### src/rtl/ccip_mmio_csr.sv
// ccip_mmio_csr: CCI-P MMIO CSR block. Decodes c0 MMIO reads/writes, holds the
// AFU DFH/ID and the job-control register file, and returns c2 read responses
// one cycle after each request.
module ccip_mmio_csr #(
  parameter logic [127:0] AFU_ID = 128'h0
) (
  input  logic        clk,
  input  logic        rst_n,
  input  logic        mmio_rd_valid,
  input  logic        mmio_wr_valid,
  input  logic [15:0] mmio_addr,
  input  logic [1:0]  mmio_len,
  input  logic [8:0]  mmio_tid,
  input  logic [63:0] mmio_wdata,
  output logic        rsp_valid,
  output logic [8:0]  rsp_tid,
  output logic [63:0] rsp_data,
  output logic        ctrl_start,
  output logic [63:0] ctrl_src_addr,
  output logic [63:0] ctrl_dst_addr,
  output logic [31:0] ctrl_len,
  input  logic        stat_busy,
  input  logic        stat_done
);

  localparam int unsigned ADDR_W = 16;
  localparam int unsigned DATA_W = 64;
  localparam int unsigned TID_W  = 9;
  localparam int unsigned CNT_W  = 32;
  localparam int unsigned HALF_W = 32;

  localparam logic [ADDR_W-1:0] A_DFH      = 16'h0000;
  localparam logic [ADDR_W-1:0] A_ID_L     = 16'h0002;
  localparam logic [ADDR_W-1:0] A_ID_H     = 16'h0004;
  localparam logic [ADDR_W-1:0] A_SCRATCH  = 16'h0020;
  localparam logic [ADDR_W-1:0] A_SRC_ADDR = 16'h0022;
  localparam logic [ADDR_W-1:0] A_DST_ADDR = 16'h0024;
  localparam logic [ADDR_W-1:0] A_LENGTH   = 16'h0026;
  localparam logic [ADDR_W-1:0] A_CONTROL  = 16'h0028;
  localparam logic [ADDR_W-1:0] A_STATUS   = 16'h002A;
  localparam logic [ADDR_W-1:0] A_CYCLES   = 16'h002C;

  // Device feature header: AFU type, end-of-list set, no next DFH.
  localparam logic [DATA_W-1:0] DFH_VAL =
    {4'b0001, 8'b0, 4'b0, 7'b0, 1'b1, 24'b0, 4'b0, 12'b0};

  localparam logic [CNT_W-1:0] CNT_MAX = '1;

  logic [DATA_W-1:0] scratch_q, scratch_d;
  logic [DATA_W-1:0] src_q, src_d;
  logic [DATA_W-1:0] dst_q, dst_d;
  logic [CNT_W-1:0]  len_q, len_d;
  logic              start_q, start_d;
  logic              done_sticky_q, done_sticky_d;
  logic              start_err_q, start_err_d;
  logic [CNT_W-1:0]  done_cnt_q, done_cnt_d;
  logic [DATA_W-1:0] cycles_q, cycles_d;
  logic              rsp_valid_q, rsp_valid_d;
  logic [TID_W-1:0]  rsp_tid_q, rsp_tid_d;
  logic [DATA_W-1:0] rsp_data_q, rsp_data_d;

  logic [ADDR_W-1:0] reg_addr_c;
  logic              is4_c;
  logic              hi_c;
  logic [DATA_W-1:0] rd_reg_c;
  logic [DATA_W-1:0] rd_data_c;
  logic              start_req_c;
  logic              clear_req_c;
  logic [CNT_W-1:0]  cnt_base_c;

  // Merge a write into an 8 B register, honouring 4 B half selection.
  function automatic logic [DATA_W-1:0] merge_w(
    input logic [DATA_W-1:0] old_v,
    input logic [DATA_W-1:0] wd,
    input logic              is4,
    input logic              hi
  );
    logic [DATA_W-1:0] r;
    r = wd;
    if (is4) begin
      if (hi) r = {wd[HALF_W-1:0], old_v[HALF_W-1:0]};
      else    r = {old_v[DATA_W-1:HALF_W], wd[HALF_W-1:0]};
    end
    return r;
  endfunction

  // Address decode shared by the read and write paths.
  always_comb begin
    reg_addr_c = {mmio_addr[ADDR_W-1:1], 1'b0};
    is4_c      = (mmio_len == 2'd0);
    hi_c       = is4_c & mmio_addr[0];
  end

  // Read mux: current register contents, so a same-cycle write is not visible.
  always_comb begin
    rd_reg_c = '0;
    unique case (reg_addr_c)
      A_DFH:      rd_reg_c = DFH_VAL;
      A_ID_L:     rd_reg_c = AFU_ID[63:0];
      A_ID_H:     rd_reg_c = AFU_ID[127:64];
      A_SCRATCH:  rd_reg_c = scratch_q;
      A_SRC_ADDR: rd_reg_c = src_q;
      A_DST_ADDR: rd_reg_c = dst_q;
      A_LENGTH:   rd_reg_c = {{(DATA_W-CNT_W){1'b0}}, len_q};
      A_STATUS:   rd_reg_c = {done_cnt_q, 29'b0, start_err_q, done_sticky_q, stat_busy};
      A_CYCLES:   rd_reg_c = cycles_q;
      default:    rd_reg_c = '0;
    endcase
    rd_data_c = rd_reg_c;
    if (is4_c) begin
      if (mmio_addr[0]) rd_data_c = {{HALF_W{1'b0}}, rd_reg_c[DATA_W-1:HALF_W]};
      else              rd_data_c = {{HALF_W{1'b0}}, rd_reg_c[HALF_W-1:0]};
    end
  end

  // CONTROL bits live in the low half; a 4 B write to the high half carries none.
  always_comb begin
    start_req_c = mmio_wr_valid & (reg_addr_c == A_CONTROL) & ~hi_c & mmio_wdata[0];
    clear_req_c = mmio_wr_valid & (reg_addr_c == A_CONTROL) & ~hi_c & mmio_wdata[1];
  end

  // Next-state logic for the register file, status and response path.
  always_comb begin
    scratch_d     = scratch_q;
    src_d         = src_q;
    dst_d         = dst_q;
    len_d         = len_q;
    start_d       = 1'b0;
    done_sticky_d = done_sticky_q;
    start_err_d   = start_err_q;
    done_cnt_d    = done_cnt_q;
    cycles_d      = cycles_q;
    cnt_base_c    = done_cnt_q;
    rsp_valid_d   = mmio_rd_valid;
    rsp_tid_d     = rsp_tid_q;
    rsp_data_d    = rsp_data_q;

    if (mmio_wr_valid) begin
      unique case (reg_addr_c)
        A_SCRATCH:  scratch_d = merge_w(scratch_q, mmio_wdata, is4_c, hi_c);
        A_SRC_ADDR: src_d     = merge_w(src_q, mmio_wdata, is4_c, hi_c);
        A_DST_ADDR: dst_d     = merge_w(dst_q, mmio_wdata, is4_c, hi_c);
        A_LENGTH:   if (!hi_c) len_d = mmio_wdata[CNT_W-1:0];
        default:    ;
      endcase
    end

    // Clear is applied before this cycle's done/busy/error updates.
    if (clear_req_c) begin
      done_sticky_d = 1'b0;
      start_err_d   = 1'b0;
      cnt_base_c    = '0;
    end

    if (start_req_c) begin
      if (stat_busy) start_err_d = 1'b1;
      else           start_d     = 1'b1;
    end

    done_cnt_d = cnt_base_c;
    if (stat_done) begin
      done_sticky_d = 1'b1;
      if (cnt_base_c != CNT_MAX) done_cnt_d = cnt_base_c + CNT_W'(1);
    end

    if (clear_req_c)    cycles_d = '0;
    else if (stat_busy) cycles_d = cycles_q + DATA_W'(1);

    if (mmio_rd_valid) begin
      rsp_tid_d  = mmio_tid;
      rsp_data_d = rd_data_c;
    end
  end

  // State registers.
  always_ff @(posedge clk or negedge rst_n) begin
    if (!rst_n) begin
      scratch_q     <= '0;
      src_q         <= '0;
      dst_q         <= '0;
      len_q         <= '0;
      start_q       <= 1'b0;
      done_sticky_q <= 1'b0;
      start_err_q   <= 1'b0;
      done_cnt_q    <= '0;
      cycles_q      <= '0;
      rsp_valid_q   <= 1'b0;
      rsp_tid_q     <= '0;
      rsp_data_q    <= '0;
    end else begin
      scratch_q     <= scratch_d;
      src_q         <= src_d;
      dst_q         <= dst_d;
      len_q         <= len_d;
      start_q       <= start_d;
      done_sticky_q <= done_sticky_d;
      start_err_q   <= start_err_d;
      done_cnt_q    <= done_cnt_d;
      cycles_q      <= cycles_d;
      rsp_valid_q   <= rsp_valid_d;
      rsp_tid_q     <= rsp_tid_d;
      rsp_data_q    <= rsp_data_d;
    end
  end

  assign rsp_valid     = rsp_valid_q;
  assign rsp_tid       = rsp_tid_q;
  assign rsp_data      = rsp_data_q;
  assign ctrl_start    = start_q;
  assign ctrl_src_addr = src_q;
  assign ctrl_dst_addr = dst_q;
  assign ctrl_len      = len_q;

endmodule

### config.mk
export PLATFORM = asap7
export DESIGN_NAME = ccip_mmio_csr
export DESIGN_NICKNAME = d
export VERILOG_FILES = /design/src/rtl/ccip_mmio_csr.sv
export SDC_FILE = /design/constraint.sdc
export NUM_CORES = 1
export LEC_CHECK = 0
export BUFFER_PORTS_ARGS = -buffer_cell BUFx2_ASAP7_75t_R
export CORE_UTILIZATION = 30
export CORNER = BC
export DETAILED_ROUTE_END_ITERATION = 7
export GPL_ROUTABILITY_DRIVEN = 0
export GPL_TIMING_DRIVEN = 0
export MAX_ROUTING_LAYER = M5
export PLACE_DENSITY = 0.47
export REMOVE_ABC_BUFFERS = 1
export SLEW_MARGIN = 20
export SYNTH_ARGS = -nofsm -noshare
export SYNTH_HDL_FRONTEND = slang
export SYNTH_SLANG_ARGS = --single-unit
### constraint.sdc
# times in ps, capacitances in fF
create_clock -name clk -period 320 [get_ports clk]
set_input_delay 64 -clock clk [delete_from_list [all_inputs] [get_ports clk]]
set_output_delay 64 -clock clk [all_outputs]
set_load 1 [all_outputs]
==> impl_results.html, run 1 <==
<table>
<tr><th>Metric</th><th>Value</th></tr>
<tr><th colspan="2">Global route</th></tr>
<tr><td>GRT Util Overall</td><td>between 10 and 15%</td></tr>
<tr><td>Largest net degree at the start of global routing</td><td>87</td></tr>
<tr><td>Global Route M4 Usage</td><td>under 10%</td></tr>
<tr><td>Wire length of the first global-routing pass</td><td>~14 mm</td></tr>
<tr><td>GRT overflow</td><td>0</td></tr>
<tr><td>Routing usage on M3</td><td>20.4%</td></tr>
<tr><td>Number of global-route vias before repair</td><td>21300</td></tr>
<tr><td>Most Used Layer, Global Route</td><td>M2</td></tr>
<tr><td>M2 global-route usage</td><td>about a quarter</td></tr>
<tr><th colspan="2">Logic synthesis</th></tr>
<tr><td>Yosys top cell by area</td><td>DFFASRHQNx1</td></tr>
<tr><td>Fraction of registers with async set or reset after synthesis</td><td>100%</td></tr>
<tr><td>Adder-cell share of the synthesized area</td><td>0%</td></tr>
<tr><td>Dominant cells by area after synthesis</td><td>DFFASRHQNx1, OA21x2, NAND2x1</td></tr>
<tr><td>Area of the mapped netlist</td><td>314 µm²</td></tr>
<tr><td>Sequential-to-total area share from yosys stat</td><td>48.0%</td></tr>
<tr><td>Synth Area per Inst</td><td>between 0.1 and 0.15 µm²</td></tr>
<tr><td>Post-synth top area share</td><td>a little under half</td></tr>
<tr><td>Total of warnings raised by yosys</td><td>1</td></tr>
<tr><td>Largest family of logic cells by synthesized area</td><td>compound AO/OA/AOI/OAI gates</td></tr>
<tr><td>Number of synthesized register bits</td><td>around 400</td></tr>
<tr><td>Share of the synthesized area in compound gates (AO/OA/AOI/OAI)</td><td>between 20% and 30%</td></tr>
<tr><td>Number of distinct library cells after synthesis</td><td>36</td></tr>
<tr><td>Main flop type after synthesis</td><td>DFFASRHQNx1</td></tr>
<tr><td>Simple logic cell fraction of the synthesized area</td><td>approximately 20%</td></tr>
<tr><td>Number of cells produced by synthesis</td><td>2148</td></tr>
<tr><td>Parity-gate share of the synthesized area counting xor and xnor cells</td><td>just over 4%</td></tr>
<tr><th colspan="2">Floorplan</th></tr>
<tr><td>DIE HEIGHT</td><td>~34 µm</td></tr>
<tr><td>Number of rows created at floorplan</td><td>around 120</td></tr>
<tr><td># IOs</td><td>between 300 and 400</td></tr>
<tr><td>Die Footprint</td><td>around 0.0012 mm²</td></tr>
<tr><td>Initial core utilization</td><td>a little under a third</td></tr>
<tr><td>Core region area</td><td>around 0.0010 mm²</td></tr>
<tr><td>Die outline width</td><td>34.3 µm</td></tr>
<tr><th colspan="2">Power and ir drop</th></tr>
<tr><td>Worst supply voltage drop on vdd</td><td>4360 µV</td></tr>
<tr><td>Cell Pwr Density</td><td>slightly below 10000 mW/mm²</td></tr>
<tr><td>Leak</td><td>roughly 0.24 µW</td></tr>
<tr><th colspan="2">Final layout</th></tr>
<tr><td>Area added between synthesis and finish</td><td>19.0%</td></tr>
<tr><td>Fin util</td><td>36.0%</td></tr>
<tr><td>Fraction of layout instances using a drive strength above 1</td><td>approximately 36%</td></tr>
<tr><td>Finished Layout Cells</td><td>3120</td></tr>
<tr><td>Total Nets Final</td><td>2906</td></tr>
<tr><td>Number of diodes added for antenna fixing</td><td>0</td></tr>
<tr><td>Top library cells by usage in the layout, fill and taps aside</td><td>DFFASRHQNx1, TIEHIx1, BUFx2</td></tr>
<tr><th colspan="2">Drt</th></tr>
<tr><td>Count of routing violations after the opening detailed-route iteration</td><td>507</td></tr>
<tr><td>Total number of vias</td><td>about 24000</td></tr>
<tr><td>Number of routed nets with antenna violations</td><td>0</td></tr>
<tr><td>Count of TritonRoute iterations in the first routing pass</td><td>4</td></tr>
<tr><td>M4 layer wire length in the routed design</td><td>roughly 670 µm</td></tr>
<tr><td>Detail Route M3 WL</td><td>between 5 and 6 mm</td></tr>
<tr><td>M2 wire length</td><td>slightly above 4 mm</td></tr>
<tr><td>Residual DRC count</td><td>0</td></tr>
<tr><td>Average wire per standard cell</td><td>3.23 µm</td></tr>
<tr><td>Sum of routed wire length over all layers</td><td>between 10 and 15 mm</td></tr>
<tr><td>Via density</td><td>between 7 and 8</td></tr>
<tr><th colspan="2">Clock network</th></tr>
<tr><td>Clk slew on worst S/H paths</td><td>just over 20 ps</td></tr>
<tr><td>Cell at the root of the clock tree</td><td>BUFx8</td></tr>
<tr><td>Insertion delay of the later-clocked pin in the worst-skew pair</td><td>between 70 and 80 ps</td></tr>
<tr><td>Maximum level of the CTS H-tree</td><td>1</td></tr>
<tr><td>Clock Sinks</td><td>397</td></tr>
<tr><td>Worst-case clock buffer depth</td><td>3</td></tr>
<tr><td>Clock tree from TritonCTS</td><td>done</td></tr>
<tr><td>Cts bufs inserted</td><td>23</td></tr>
<tr><th colspan="2">Run</th></tr>
<tr><td>MaxCap Viol Count</td><td>0</td></tr>
<tr><th colspan="2">Timing</th></tr>
<tr><td>Smallest setup slack after layout</td><td>-0.595 ps</td></tr>
<tr><td>Final Skew</td><td>between 8 and 9 ps</td></tr>
<tr><td>Total of endpoints with negative setup slack in the final report</td><td>4</td></tr>
<tr><td>Setup repair after global routing missed its margin</td><td>false</td></tr>
<tr><td>Hold Worst Slack</td><td>a little under 5 ps</td></tr>
<tr><td>Max_slew headroom</td><td>23.9%</td></tr>
<tr><td>Peak Freq</td><td>between 3000 and 4000 MHz</td></tr>
<tr><td>Final count of pins violating max slew</td><td>0</td></tr>
<tr><td>Final Hold Violating Endpoints</td><td>0</td></tr>
<tr><td>Final Cycle Share</td><td>100%</td></tr>
<tr><td>Actual transition at the worst max-transition pin</td><td>244 ps</td></tr>
<tr><td>Minimum clock period after layout</td><td>321 ps</td></tr>
<tr><th colspan="2">Worst setup path</th></tr>
<tr><td>Worst stage delay on the critical path</td><td>around 62 ps</td></tr>
<tr><td>Worst Setup Path Type</td><td>in2reg</td></tr>
<tr><td>Cell-by-cell trace of the critical path</td><td>BUFx2 -&gt; NOR2x2 -&gt; AO21x1 -&gt; OR4x2 -&gt; BUFx16f -&gt; BUFx16f -&gt; NAND2x1 -&gt; OA21x2</td></tr>
<tr><td>Cell with the biggest individual delay on the critical path</td><td>OR4x2</td></tr>
<tr><td>Data required time of the critical path</td><td>approximately 380 ps</td></tr>
<tr><td>Worst Setup End Kind</td><td>flop</td></tr>
<tr><td>Crit Path Max Fanout</td><td>36</td></tr>
<tr><td>Category of the worst setup path launch point</td><td>primary input</td></tr>
<tr><td>CP arrival</td><td>approximately 380 ps</td></tr>
<tr><td>Most frequent CP cell</td><td>BUFx16f</td></tr>
<tr><th colspan="2">Placed design</th></tr>
<tr><td>Total instance count after detailed placement</td><td>between 3000 and 4000</td></tr>
<tr><td>Worst setup timing slack at the placement stage</td><td>-254 ps</td></tr>
<tr><td>Sum of net half-perimeters after detailed placement</td><td>a little over 7 mm</td></tr>
<tr><td>Buffers on Ports</td><td>around 330</td></tr>
<tr><th colspan="2">Outcome</th></tr>
<tr><td>Violated checks</td><td>setup timing</td></tr>
<tr><td>Outcome</td><td>finished, violations left</td></tr>
<tr><th colspan="2">Hold path</th></tr>
<tr><td>Class of the tightest hold or removal check</td><td>in2reg</td></tr>
</table>
[timing repair]
item	in CTS	in global routing
endpoints found under the setup margin	265	55
setup buffers	8	12
hold buffers	2	0
pin swaps	5	0
resized for setup	17	7
cloned	2	0
hold endpoints to repair	29	0
[stage by stage]
stage	instance area (µm²)	power (µW)	setup TNS [ps]
after detailed placement	361	2230	-45957
after CTS	372	3640	0
final	373	3630	-1.23
after global placement	353	2270	-186602
after floorplan	320	2040	-27759
after global routing	373	3730	0
[flip-flops by register name, summed over array words and instances, names as in the netlist]
register and flops:
ctrl_dst_addr 64, ctrl_src_addr 64, cycles_q 64, rsp_data 64, scratch_q 64, ctrl_len 32
done_cnt_q 32, rsp_tid 9, ctrl_start 1, done_sticky_q 1, rsp_valid 1, start_err_q 1
[synth_stat cells (2+ instances only)]
master,number
AND3x1,48
OA222x2,48
BUFx4f,2
OR2x2,34
OR3x1,108
AND2x2,95
OR4x1,57
XNOR2x2,20
OA22x2,33
BUFx2,129
AOI21x1,3
BUFx6f,3
AO21x1,120
OA21x2,247
OR5x1,37
AND4x1,7
NOR3x1,6
OAI22x1,52
INVx1,271
NAND2x1,250
BUFx3,7
OAI21x1,24
AND2x4,3
XOR2x2,58
AO32x1,14
DFFASRHQNx1,397
NOR2x1,30
AND5x1,4
OA211x2,34
[final timing paths]
check	startpoint	to	slack (ps)	cells after the start
worst max-delay path	mmio_len[0]	ctrl_len[29]	-0.6	8
worst min-delay path	mmio_wdata[10]	ctrl_len[10]	5	2
worst max register to register	cycles_q[3]	cycles_q[61]	5	6
worst min register to register	rsp_data[63]	rsp_data[63]	38	1
max in group asynchronous	rst_n	rsp_valid	130	4
min in group asynchronous	rst_n	ctrl_len[2]	5	2
[per-layer routing]
metal	vias up	part of all wire [%]
M2	14200	40
M7	-	0
M1	8257	-
M5	0	3.2
M4	303	6.6
M3	1440	50
M6	0	0
[worst max-delay path: cells and delay by family]
family                 cells  cell delay, ps
and+or+nand+nor            3             124
buffers and inverters      3              72
AOI/OAI and AO/OA          2              65
[layout make-up]
class                   count  area [µm²]
clock inverters             6       0.481
inverters                 271        12.0
multi-input cells        1340         142
clock buffers              32        8.22
well taps                 298        8.69
fillers                  5177         664
tie cells                 397        17.4
repair buffers            379        34.5
flip-flops and latches    397         150
[report_power, final]
| part | total, µW | switching [µW] | internal [µW] |
|---|---|---|---|
| clock | 1410 | 688 | 726 |
| sequential | 1710 | 122 | 1590 |
| combinational | 508 | 275 | 233 |
[cell families (layout without fill, tap and decap cells)]
kind of cell | Yosys count | count (layout)
buffers and inverters | 412 | 688
other | 1 | 397
and+or+nand+nor | 681 | 683
DFF | 397 | 397
xor gates and xnor gates | 79 | 79
AOI/OAI and AO/OA | 578 | 578
No activity file was read; power rests on OpenSTA's default activity.
==> inputs of run 2 (changes only) <==
Settings changed: PLACE_DENSITY 0.47 to unset, PLACE_DENSITY_LB_ADDON set to 0.25.
Clock period 320 ps to 283 ps, I/O delays scaled along.
==> run 2 against run 1 <==
The run still ends with setup timing unresolved. Utilization grew 0.91 points. Worst hold slack gained 0.78 ps. Critical endpoint is now cycles_q[54]. Highest routed layer unchanged. Clock-buffer cell count grew 3. Cell count grew 3.1%. Design area grew 2.5%. First-iteration DRC count grew 7.9%. Largest cell class unchanged.
==> impl_results.html, run 2 (synthesis results as in run 1) <==
<table>
<tr><th>Metric</th><th>Value</th></tr>
<tr><th colspan="2">Run</th></tr>
<tr><td>MaxCap Viol Count</td><td>0 (unchanged)</td></tr>
<tr><th colspan="2">Power and ir drop</th></tr>
<tr><td>Switching part of the total</td><td>29.0% (was 29.9%)</td></tr>
<tr><td>Leak</td><td>0.246 µW (was 0.236 µW)</td></tr>
<tr><td>Cell Pwr Density</td><td>11100 mW/mm² (was 9720 mW/mm²)</td></tr>
<tr><td>Portion of total power attributed to sequential cells</td><td>44.6% (was 47.0%)</td></tr>
<tr><td>Switching power</td><td>1230 µW (was 1090 µW)</td></tr>
<tr><td>Internal portion of total power</td><td>3010 µW (was 2550 µW)</td></tr>
<tr><td>Portion of total power attributed to combinational logic</td><td>15.8% (was 14.0%)</td></tr>
<tr><td>Clock Power Share</td><td>39.6% (was 39.0%)</td></tr>
<tr><td>Worst supply voltage drop on vdd</td><td>5230 µV (was 4360 µV)</td></tr>
<tr><th colspan="2">Final layout</th></tr>
<tr><td>Fillers</td><td>5060 (was 5177)</td></tr>
<tr><td>Fin util</td><td>36.9% (was 36.0%)</td></tr>
<tr><td>Total non-filler cell area in the finished layout</td><td>383 µm² (was 373 µm²)</td></tr>
<tr><td>Area added between synthesis and finish</td><td>22.0% (was 19.0%)</td></tr>
<tr><td>Total Nets Final</td><td>3004 (was 2906)</td></tr>
<tr><td>Number of diodes added for antenna fixing</td><td>0 (unchanged)</td></tr>
<tr><td>Top library cells by usage in the layout, fill and taps aside</td><td>DFFASRHQNx1, TIEHIx1, BUFx2 (unchanged)</td></tr>
<tr><td>Fraction of layout instances using a drive strength above 1</td><td>38.0% (was 35.9%)</td></tr>
<tr><th colspan="2">Worst setup path</th></tr>
<tr><td>Cell-by-cell trace of the critical path</td><td>OR2x2 -&gt; OR5x2 -&gt; OR5x1 -&gt; OR5x1 -&gt; BUFx3 -&gt; OR3x1 -&gt; XOR2x2 -&gt; AND2x2 (was BUFx2 -&gt; NOR2x2 -&gt; AO21x1 -&gt; OR4x2 -&gt; BUFx16f -&gt; BUFx16f -&gt; NAND2x1 -&gt; OA21x2)</td></tr>
<tr><td>Worst-case reg-to-reg path depth</td><td>8 (was 6)</td></tr>
<tr><td>Most frequent CP cell</td><td>OR5x1 (was BUFx16f)</td></tr>
<tr><td>Worst stage delay on the critical path</td><td>45 ps (was 62 ps)</td></tr>
<tr><td>CP arrival</td><td>349 ps (was 377 ps)</td></tr>
<tr><td>Worst Setup Path Type</td><td>reg2reg (was in2reg)</td></tr>
<tr><td>Data required time of the critical path</td><td>338 ps (was 376 ps)</td></tr>
<tr><td>Cell with the biggest individual delay on the critical path</td><td>OR5x2 (was OR4x2)</td></tr>
<tr><td>Category of the worst setup path launch point</td><td>flop (was primary input)</td></tr>
<tr><td>Worst Setup End Kind</td><td>flop (unchanged)</td></tr>
<tr><td>Crit Path Max Fanout</td><td>7 (was 36)</td></tr>
<tr><th colspan="2">Hold path</th></tr>
<tr><td>Class of the tightest hold or removal check</td><td>in2reg (unchanged)</td></tr>
<tr><td>Number of stages on the worst hold path</td><td>3 (was 2)</td></tr>
<tr><th colspan="2">Global route</th></tr>
<tr><td>GRT overflow</td><td>0 (unchanged)</td></tr>
<tr><td>GRT Util Overall</td><td>13.0% (was 12.8%)</td></tr>
<tr><td>Largest net degree at the start of global routing</td><td>101 (was 87)</td></tr>
<tr><td>Wire length of the first global-routing pass</td><td>14.4 mm (was 14.2 mm)</td></tr>
<tr><td>Number of global-route vias before repair</td><td>22200 (was 21300)</td></tr>
<tr><th colspan="2">Timing</th></tr>
<tr><td>Final count of pins violating max slew</td><td>0 (unchanged)</td></tr>
<tr><td>Peak Freq</td><td>about 3400 MHz</td></tr>
<tr><td>Actual transition at the worst max-transition pin</td><td>217 ps (was 244 ps)</td></tr>
<tr><td>Smallest setup slack after layout</td><td>-10.8 ps (was -0.595 ps)</td></tr>
<tr><td>Final Cycle Share</td><td>104%</td></tr>
<tr><td>Setup repair after global routing missed its margin</td><td>true (was false)</td></tr>
<tr><td>Final Skew</td><td>10.3 ps (was 8.63 ps)</td></tr>
<tr><td>Hold Worst Slack</td><td>5.61 ps (was 4.83 ps)</td></tr>
<tr><td>Max_slew headroom</td><td>32.0% (was 23.9%)</td></tr>
<tr><td>Total of endpoints with negative setup slack in the final report</td><td>19 (was 4)</td></tr>
<tr><td>Final Hold Violating Endpoints</td><td>0 (unchanged)</td></tr>
<tr><td>Minimum clock period after layout</td><td>between 200 and 300 ps</td></tr>
<tr><th colspan="2">Drt</th></tr>
<tr><td>Count of TritonRoute iterations in the first routing pass</td><td>6 (was 4)</td></tr>
<tr><td>Count of routing violations after the opening detailed-route iteration</td><td>547 (was 507)</td></tr>
<tr><td>Average wire per standard cell</td><td>3.19 µm (was 3.23 µm)</td></tr>
<tr><td>Sum of routed wire length over all layers</td><td>10.3 mm (was 10.1 mm)</td></tr>
<tr><td>Residual DRC count</td><td>0 (unchanged)</td></tr>
<tr><td>Number of routed nets with antenna violations</td><td>0 (unchanged)</td></tr>
<tr><td>Via density</td><td>7.73 (was 7.77)</td></tr>
<tr><td>Total number of vias</td><td>24900 (was 24200)</td></tr>
<tr><th colspan="2">Outcome</th></tr>
<tr><td>Violated checks</td><td>setup timing (unchanged)</td></tr>
<tr><td>Outcome</td><td>finished, violations left (unchanged)</td></tr>
<tr><th colspan="2">Clock network</th></tr>
<tr><td>Clk slew on worst S/H paths</td><td>15 ps (was 20 ps)</td></tr>
<tr><td>Maximum level of the CTS H-tree</td><td>1 (unchanged)</td></tr>
<tr><td>Clock tree from TritonCTS</td><td>done (unchanged)</td></tr>
<tr><td>Cell at the root of the clock tree</td><td>BUFx8 (unchanged)</td></tr>
<tr><td>Cts bufs inserted</td><td>22 (was 23)</td></tr>
<tr><td>Worst-case clock buffer depth</td><td>3 (unchanged)</td></tr>
<tr><td>Insertion delay of the later-clocked pin in the worst-skew pair</td><td>75 ps (was 76 ps)</td></tr>
<tr><td>Clock Sinks</td><td>397 (unchanged)</td></tr>
<tr><th colspan="2">Floorplan</th></tr>
<tr><td>Core region area</td><td>0.00104 mm² (unchanged)</td></tr>
<tr><td>Die Footprint</td><td>0.00118 mm² (unchanged)</td></tr>
<tr><td>DIE HEIGHT</td><td>34.3 µm (unchanged)</td></tr>
<tr><td># IOs</td><td>332 (unchanged)</td></tr>
<tr><td>Die outline width</td><td>34.3 µm (unchanged)</td></tr>
<tr><td>Number of rows created at floorplan</td><td>119 (unchanged)</td></tr>
<tr><td>Initial core utilization</td><td>30.2% (unchanged)</td></tr>
<tr><th colspan="2">Placed design</th></tr>
<tr><td>Placement-stage cell area</td><td>362 µm² (was 361 µm²)</td></tr>
<tr><td>Buffers on Ports</td><td>331 (unchanged)</td></tr>
<tr><td>Sum of net half-perimeters after detailed placement</td><td>7.08 mm (was 7.21 mm)</td></tr>
</table>
==> run 2: path summary, 6_finish.rpt <==
kind,startpoint,to,slack (ps)
setup / recovery,cycles_q[1],cycles_q[54],-11
hold reg to reg,rsp_data[59],rsp_data[59],39
max in group asynchronous,rst_n,rsp_data[29],69
min in group asynchronous,rst_n,ctrl_len[20],16
hold / removal,stat_busy,cycles_q[0],6
setup reg to reg,cycles_q[1],cycles_q[54],-11
==> run 2: per-layer routing <==
metal  part of all wire (%)  routed length [µm]  global-route usage, %
M5                      3.5                 356                   2.22
M4                      8.0                 819                   1.63
M2                       38                3900                   23.1
M7                        0                   0                      -
M3                       50                5180                   21.3
M6                        0                   0                      -
==> run 2: worst max-delay path: cells and delay by family, from the launching register on <==
kind	cells	cell delay, ps
xor gates and xnor gates	1	25
and+or+nand+nor	6	182
buffers and inverters	1	18
DFF	1	45
==> run 2: layout make-up <==
| cell class | instances | area (µm²) | share of cell area (%) |
|---|---|---|---|
| Clock buffer | 35 | 9.23 | 2.41 |
| Clock inverter | 2 | 0.204 | 0.0533 |
| Inverter | 271 | 12.0 | 3.13 |
| Multi-Input combinational cell | 1347 | 143 | 37.3 |
| Sequential cell | 397 | 150 | 39.3 |
| Tap cell | 298 | 8.69 | 2.27 |
| Tie cell | 397 | 17.4 | 4.54 |
| Timing Repair Buffer | 471 | 42.0 | 11.0 |
==> run 2: timing repair <==
item	CTS	global route
cloned	7	2
pin swaps	21	16
setup endpoints to repair	315	104
setup buffers	49	20
endpoints found under the hold margin	165	4
hold buffers	43	1
resized for setup	29	12
==> run 2: power by group through the flow <==
stage                     clock network, µW  logic [µW]  registers, µW
after floorplan                           0         370           1930
after global placement                    0         522           2040
after detailed placement                  0         540           1980
after CTS                              1700         648           1900
after global routing                   1760         696           1900
final                                  1680         670           1900
==> run 2: metrics by stage <==
step                setup TNS, ps  setup WS (ps)  total power, µW  std cells
finish                      -66.4          -10.8             4250       3218
global route                -51.5          -13.4             4350       3218
CTS                         -8.86          -5.14             4250       3195
detailed placement         -47317           -252             2520       3059
global placement          -207184           -357             2560       3032
floorplan                  -37128           -193             2300       2403
==> inputs of run 3 (changes only) <==
Settings changed: CTS_BUF_LIST set to BUFx8_ASAP7_75t_R, GPL_TIMING_DRIVEN 0 to 1.
==> run 3 against run 2 <==
The run now ends clean. Clock-buffer cell count rose by 24. Clock skew is 5.6 ps lower. Die area unchanged. Total power rose by 2.0%. Global-route usage grew 0.17 points. Design area increased by 1.7%. Routed wire length grew 0.20%. Worst setup slack gained 14 ps. Fmax rose by 5.0%. Via count grew 3.1%. Worst hold slack better by 2.3 ps.
==> impl_results.html, run 3 (synthesis results as in run 1) <==
<table>
<tr><th>Metric</th><th>Value</th></tr>
<tr><th colspan="2">Outcome</th></tr>
<tr><td>Outcome</td><td>complete, no violations (was finished, violations left)</td></tr>
<tr><th colspan="2">Global route</th></tr>
<tr><td>Largest net degree at the start of global routing</td><td>49 (was 101)</td></tr>
<tr><td>GRT overflow</td><td>0 (unchanged)</td></tr>
<tr><td>GRT Util Overall</td><td>13.1% (was 13.0%)</td></tr>
<tr><td>Wire length of the first global-routing pass</td><td>14.6 mm (was 14.4 mm)</td></tr>
<tr><td>Number of global-route vias before repair</td><td>22700 (was 22200)</td></tr>
<tr><th colspan="2">Clock network</th></tr>
<tr><td>Clk slew on worst S/H paths</td><td>13 ps (was 15 ps)</td></tr>
<tr><td>Worst-case clock buffer depth</td><td>3 (unchanged)</td></tr>
<tr><td>Maximum level of the CTS H-tree</td><td>2 (was 1)</td></tr>
<tr><td>Cts bufs inserted</td><td>47 (was 22)</td></tr>
<tr><td>Clock Sinks</td><td>397 (unchanged)</td></tr>
<tr><td>Clock tree from TritonCTS</td><td>done (unchanged)</td></tr>
<tr><td>Insertion delay of the later-clocked pin in the worst-skew pair</td><td>67 ps (was 75 ps)</td></tr>
<tr><td>Cell at the root of the clock tree</td><td>BUFx8 (unchanged)</td></tr>
<tr><th colspan="2">Hold path</th></tr>
<tr><td>Class of the tightest hold or removal check</td><td>in2reg (unchanged)</td></tr>
<tr><td>Hold endpoint</td><td>ctrl_src_addr[29] (was cycles_q[0])</td></tr>
<tr><td>Hold Startpoint</td><td>mmio_wdata[29] (was stat_busy)</td></tr>
<tr><td>Number of stages on the worst hold path</td><td>2 (was 3)</td></tr>
<tr><th colspan="2">Timing</th></tr>
<tr><td>Total of endpoints with negative setup slack in the final report</td><td>0 (was 19)</td></tr>
<tr><td>Final Hold Violating Endpoints</td><td>0 (unchanged)</td></tr>
<tr><td>Hold Worst Slack</td><td>7.90 ps (was 5.61 ps)</td></tr>
<tr><td>Peak Freq</td><td>3580 MHz (was 3400 MHz)</td></tr>
<tr><td>Final count of pins violating max slew</td><td>0 (unchanged)</td></tr>
<tr><td>Actual transition at the worst max-transition pin</td><td>166 ps (was 217 ps)</td></tr>
<tr><td>Final Cycle Share</td><td>98.8% (was 104%)</td></tr>
<tr><td>Max_slew headroom</td><td>48.0% (was 32.0%)</td></tr>
<tr><td>Final Skew</td><td>4.78 ps (was 10.3 ps)</td></tr>
<tr><td>Minimum clock period after layout</td><td>280 ps (was 294 ps)</td></tr>
<tr><th colspan="2">Worst setup path</th></tr>
<tr><td>Cell family with the largest share of critical-path delay</td><td>simple AND/OR/NAND/NOR gates (unchanged)</td></tr>
<tr><td>Worst Setup Path Type</td><td>reg2reg (unchanged)</td></tr>
<tr><td>Combined buffer and inverter count along the critical path</td><td>1 (unchanged)</td></tr>
<tr><td>Cell with the biggest individual delay on the critical path</td><td>DFFASRHQNx1 (was OR5x2)</td></tr>
<tr><td>Worst r2r src</td><td>cycles_q[16] (was cycles_q[1])</td></tr>
<tr><td>Most frequent CP cell</td><td>OR5x1 (unchanged)</td></tr>
<tr><td>Cell-by-cell trace of the critical path</td><td>OR5x1 -&gt; OR3x1 -&gt; OR5x1 -&gt; OR5x1 -&gt; BUFx3 -&gt; OR3x1 -&gt; XOR2x2 -&gt; AND2x2 (was OR2x2 -&gt; OR5x2 -&gt; OR5x1 -&gt; OR5x1 -&gt; BUFx3 -&gt; OR3x1 -&gt; XOR2x2 -&gt; AND2x2)</td></tr>
<tr><td>Worst-case reg-to-reg path depth</td><td>8 (unchanged)</td></tr>
<tr><td>Terminus of the critical flop-to-flop path</td><td>cycles_q[54] (unchanged)</td></tr>
<tr><td>Data required time of the critical path</td><td>336 ps (was 338 ps)</td></tr>
<tr><td>CP arrival</td><td>333 ps (was 349 ps)</td></tr>
<tr><td>Worst stage delay on the critical path</td><td>45 ps (about the same)</td></tr>
<tr><td>Crit Path Max Fanout</td><td>4 (was 7)</td></tr>
<tr><td>Worst Setup End Kind</td><td>flop (unchanged)</td></tr>
<tr><td>Category of the worst setup path launch point</td><td>flop (unchanged)</td></tr>
<tr><td>Register-to-Register Setup Slack</td><td>3 ps (was -11 ps)</td></tr>
<tr><th colspan="2">Power and ir drop</th></tr>
<tr><td>Switching power</td><td>1260 µW (was 1230 µW)</td></tr>
<tr><td>PnR Total Power</td><td>4330 µW (was 4250 µW)</td></tr>
<tr><td>Cell Pwr Density</td><td>11100 mW/mm² (about the same)</td></tr>
<tr><td>Worst supply voltage drop on vdd</td><td>3700 µV (was 5230 µV)</td></tr>
<tr><td>Switching part of the total</td><td>29.0% (about the same)</td></tr>
<tr><td>Clock Power Share</td><td>40.1% (was 39.6%)</td></tr>
<tr><td>Portion of total power attributed to sequential cells</td><td>43.0% (was 44.6%)</td></tr>
<tr><td>Internal portion of total power</td><td>3080 µW (was 3010 µW)</td></tr>
<tr><td>Portion of total power attributed to combinational logic</td><td>16.8% (was 15.8%)</td></tr>
<tr><td>Leak</td><td>0.252 µW (was 0.246 µW)</td></tr>
<tr><th colspan="2">Run</th></tr>
<tr><td>MaxCap Viol Count</td><td>0 (unchanged)</td></tr>
<tr><th colspan="2">Final layout</th></tr>
<tr><td>Fin util</td><td>37.5% (was 36.9%)</td></tr>
<tr><td>Number of diodes added for antenna fixing</td><td>0 (unchanged)</td></tr>
<tr><td>Fillers</td><td>5211 (was 5060)</td></tr>
<tr><td>Total Nets Final</td><td>3126 (was 3004)</td></tr>
<tr><td>Top library cells by usage in the layout, fill and taps aside</td><td>DFFASRHQNx1, TIEHIx1, BUFx2 (unchanged)</td></tr>
<tr><td>Fraction of layout instances using a drive strength above 1</td><td>40.1% (was 38.0%)</td></tr>
<tr><td>Area added between synthesis and finish</td><td>24.1% (was 22.0%)</td></tr>
<tr><td>Finished Layout Cells</td><td>3358 (was 3218)</td></tr>
<tr><td>Total non-filler cell area in the finished layout</td><td>389 µm² (was 383 µm²)</td></tr>
<tr><th colspan="2">Drt</th></tr>
<tr><td>Via density</td><td>7.64 (was 7.73)</td></tr>
<tr><td>Average wire per standard cell</td><td>3.06 µm (was 3.19 µm)</td></tr>
<tr><td>Residual DRC count</td><td>0 (unchanged)</td></tr>
<tr><td>Count of TritonRoute iterations in the first routing pass</td><td>4 (was 6)</td></tr>
<tr><td>Total number of vias</td><td>25700 (was 24900)</td></tr>
<tr><td>Count of routing violations after the opening detailed-route iteration</td><td>629 (was 547)</td></tr>
<tr><td>Number of routed nets with antenna violations</td><td>0 (unchanged)</td></tr>
<tr><td>Sum of routed wire length over all layers</td><td>10.3 mm (about the same)</td></tr>
<tr><th colspan="2">Floorplan</th></tr>
<tr><td>Die Footprint</td><td>0.00118 mm² (unchanged)</td></tr>
<tr><td>DIE HEIGHT</td><td>34.3 µm (unchanged)</td></tr>
<tr><td>Core region area</td><td>0.00104 mm² (unchanged)</td></tr>
<tr><td>Initial core utilization</td><td>30.2% (unchanged)</td></tr>
<tr><td>Die outline width</td><td>34.3 µm (unchanged)</td></tr>
<tr><td>Number of rows created at floorplan</td><td>119 (unchanged)</td></tr>
<tr><td># IOs</td><td>332 (unchanged)</td></tr>
<tr><th colspan="2">Placed design</th></tr>
<tr><td>Buffers on Ports</td><td>331 (unchanged)</td></tr>
<tr><td>Total instance count after detailed placement</td><td>3275 (was 3059)</td></tr>
<tr><td>Placement-stage cell area</td><td>378 µm² (was 362 µm²)</td></tr>
<tr><td>Sum of net half-perimeters after detailed placement</td><td>7.99 mm (was 7.08 mm)</td></tr>
</table>
-- run 3: changes by cell type in the layout (fill, tap and decap cells not counted), sizes merged --
cell / change
OR5: -2
AND5: -1
BUF: +130
OR3: -3
OR4: -2
NOR2: -1
INV: +19
-- run 3: cell type report --
| cell class | instances | area [µm²] | area share (%) |
|---|---|---|---|
| tie | 397 | 17.4 | 4.46 |
| clock buffer | 59 | 10.3 | 2.65 |
| sequential | 397 | 150 | 38.6 |
| clock inverter | 21 | 1.02 | 0.262 |
| inverter | 271 | 11.9 | 3.04 |
| tap | 298 | 8.69 | 2.23 |
| timing repair buffer | 577 | 48.9 | 12.5 |
| multi-input combinational | 1338 | 141 | 36.2 |
-- run 3: metal layers --
layer / up-vias / track usage (%) / wire, µm
M6: 0 / - / 0
M3: 1697 / 21.4 / 5190
M4: 381 / 1.75 / 817
M1: 8710 / - / -
M2: 14900 / 23.5 / 3890
M5: 0 / 2.39 / 383
M7: - / - / 0
-- run 3: worst max-delay path by stage --
stage / from / slack [ps] / cells past startpoint / endpoint
after floorplan: mmio_addr[15] / -193 / 5 / ctrl_dst_addr[32]
after global routing: cycles_q[23] / -0.007 / 8 / cycles_q[59]
after CTS: cycles_q[23] / 2 / 7 / cycles_q[39]
after global placement: mmio_addr[15] / -19 / 9 / rsp_data[26]
after detailed placement: mmio_addr[15] / -22 / 9 / rsp_data[29]
final: cycles_q[16] / 3 / 8 / cycles_q[54]
-- run 3: timing repair --
action,CTS,global route
cloned,0,0
hold endpoints to repair,34,1
hold buffers,1,1
setup buffers,0,1
endpoints found under the setup margin,3,4
pin swaps,1,7
resized for setup,1,0
-- run 3: power groups by stage --
stage	Combinational [µW]	Clock, µW	Sequential (µW)
2_1_floorplan	370	0	1930
3_3_place_gp	719	0	1900
3_5_place_dp	723	0	1900
4_1_cts	725	1750	1860
5_1_grt	757	1820	1870
6_report	729	1740	1870
-- run 3: stage by stage --
stage	setup TNS [ps]	setup slack (ps)
after floorplan	-37128	-193
after global placement	-1054	-19.1
after detailed placement	-1174	-21.7
after CTS	0	1.75
after global routing	-0.00658	-0.00658
final	0	3.31
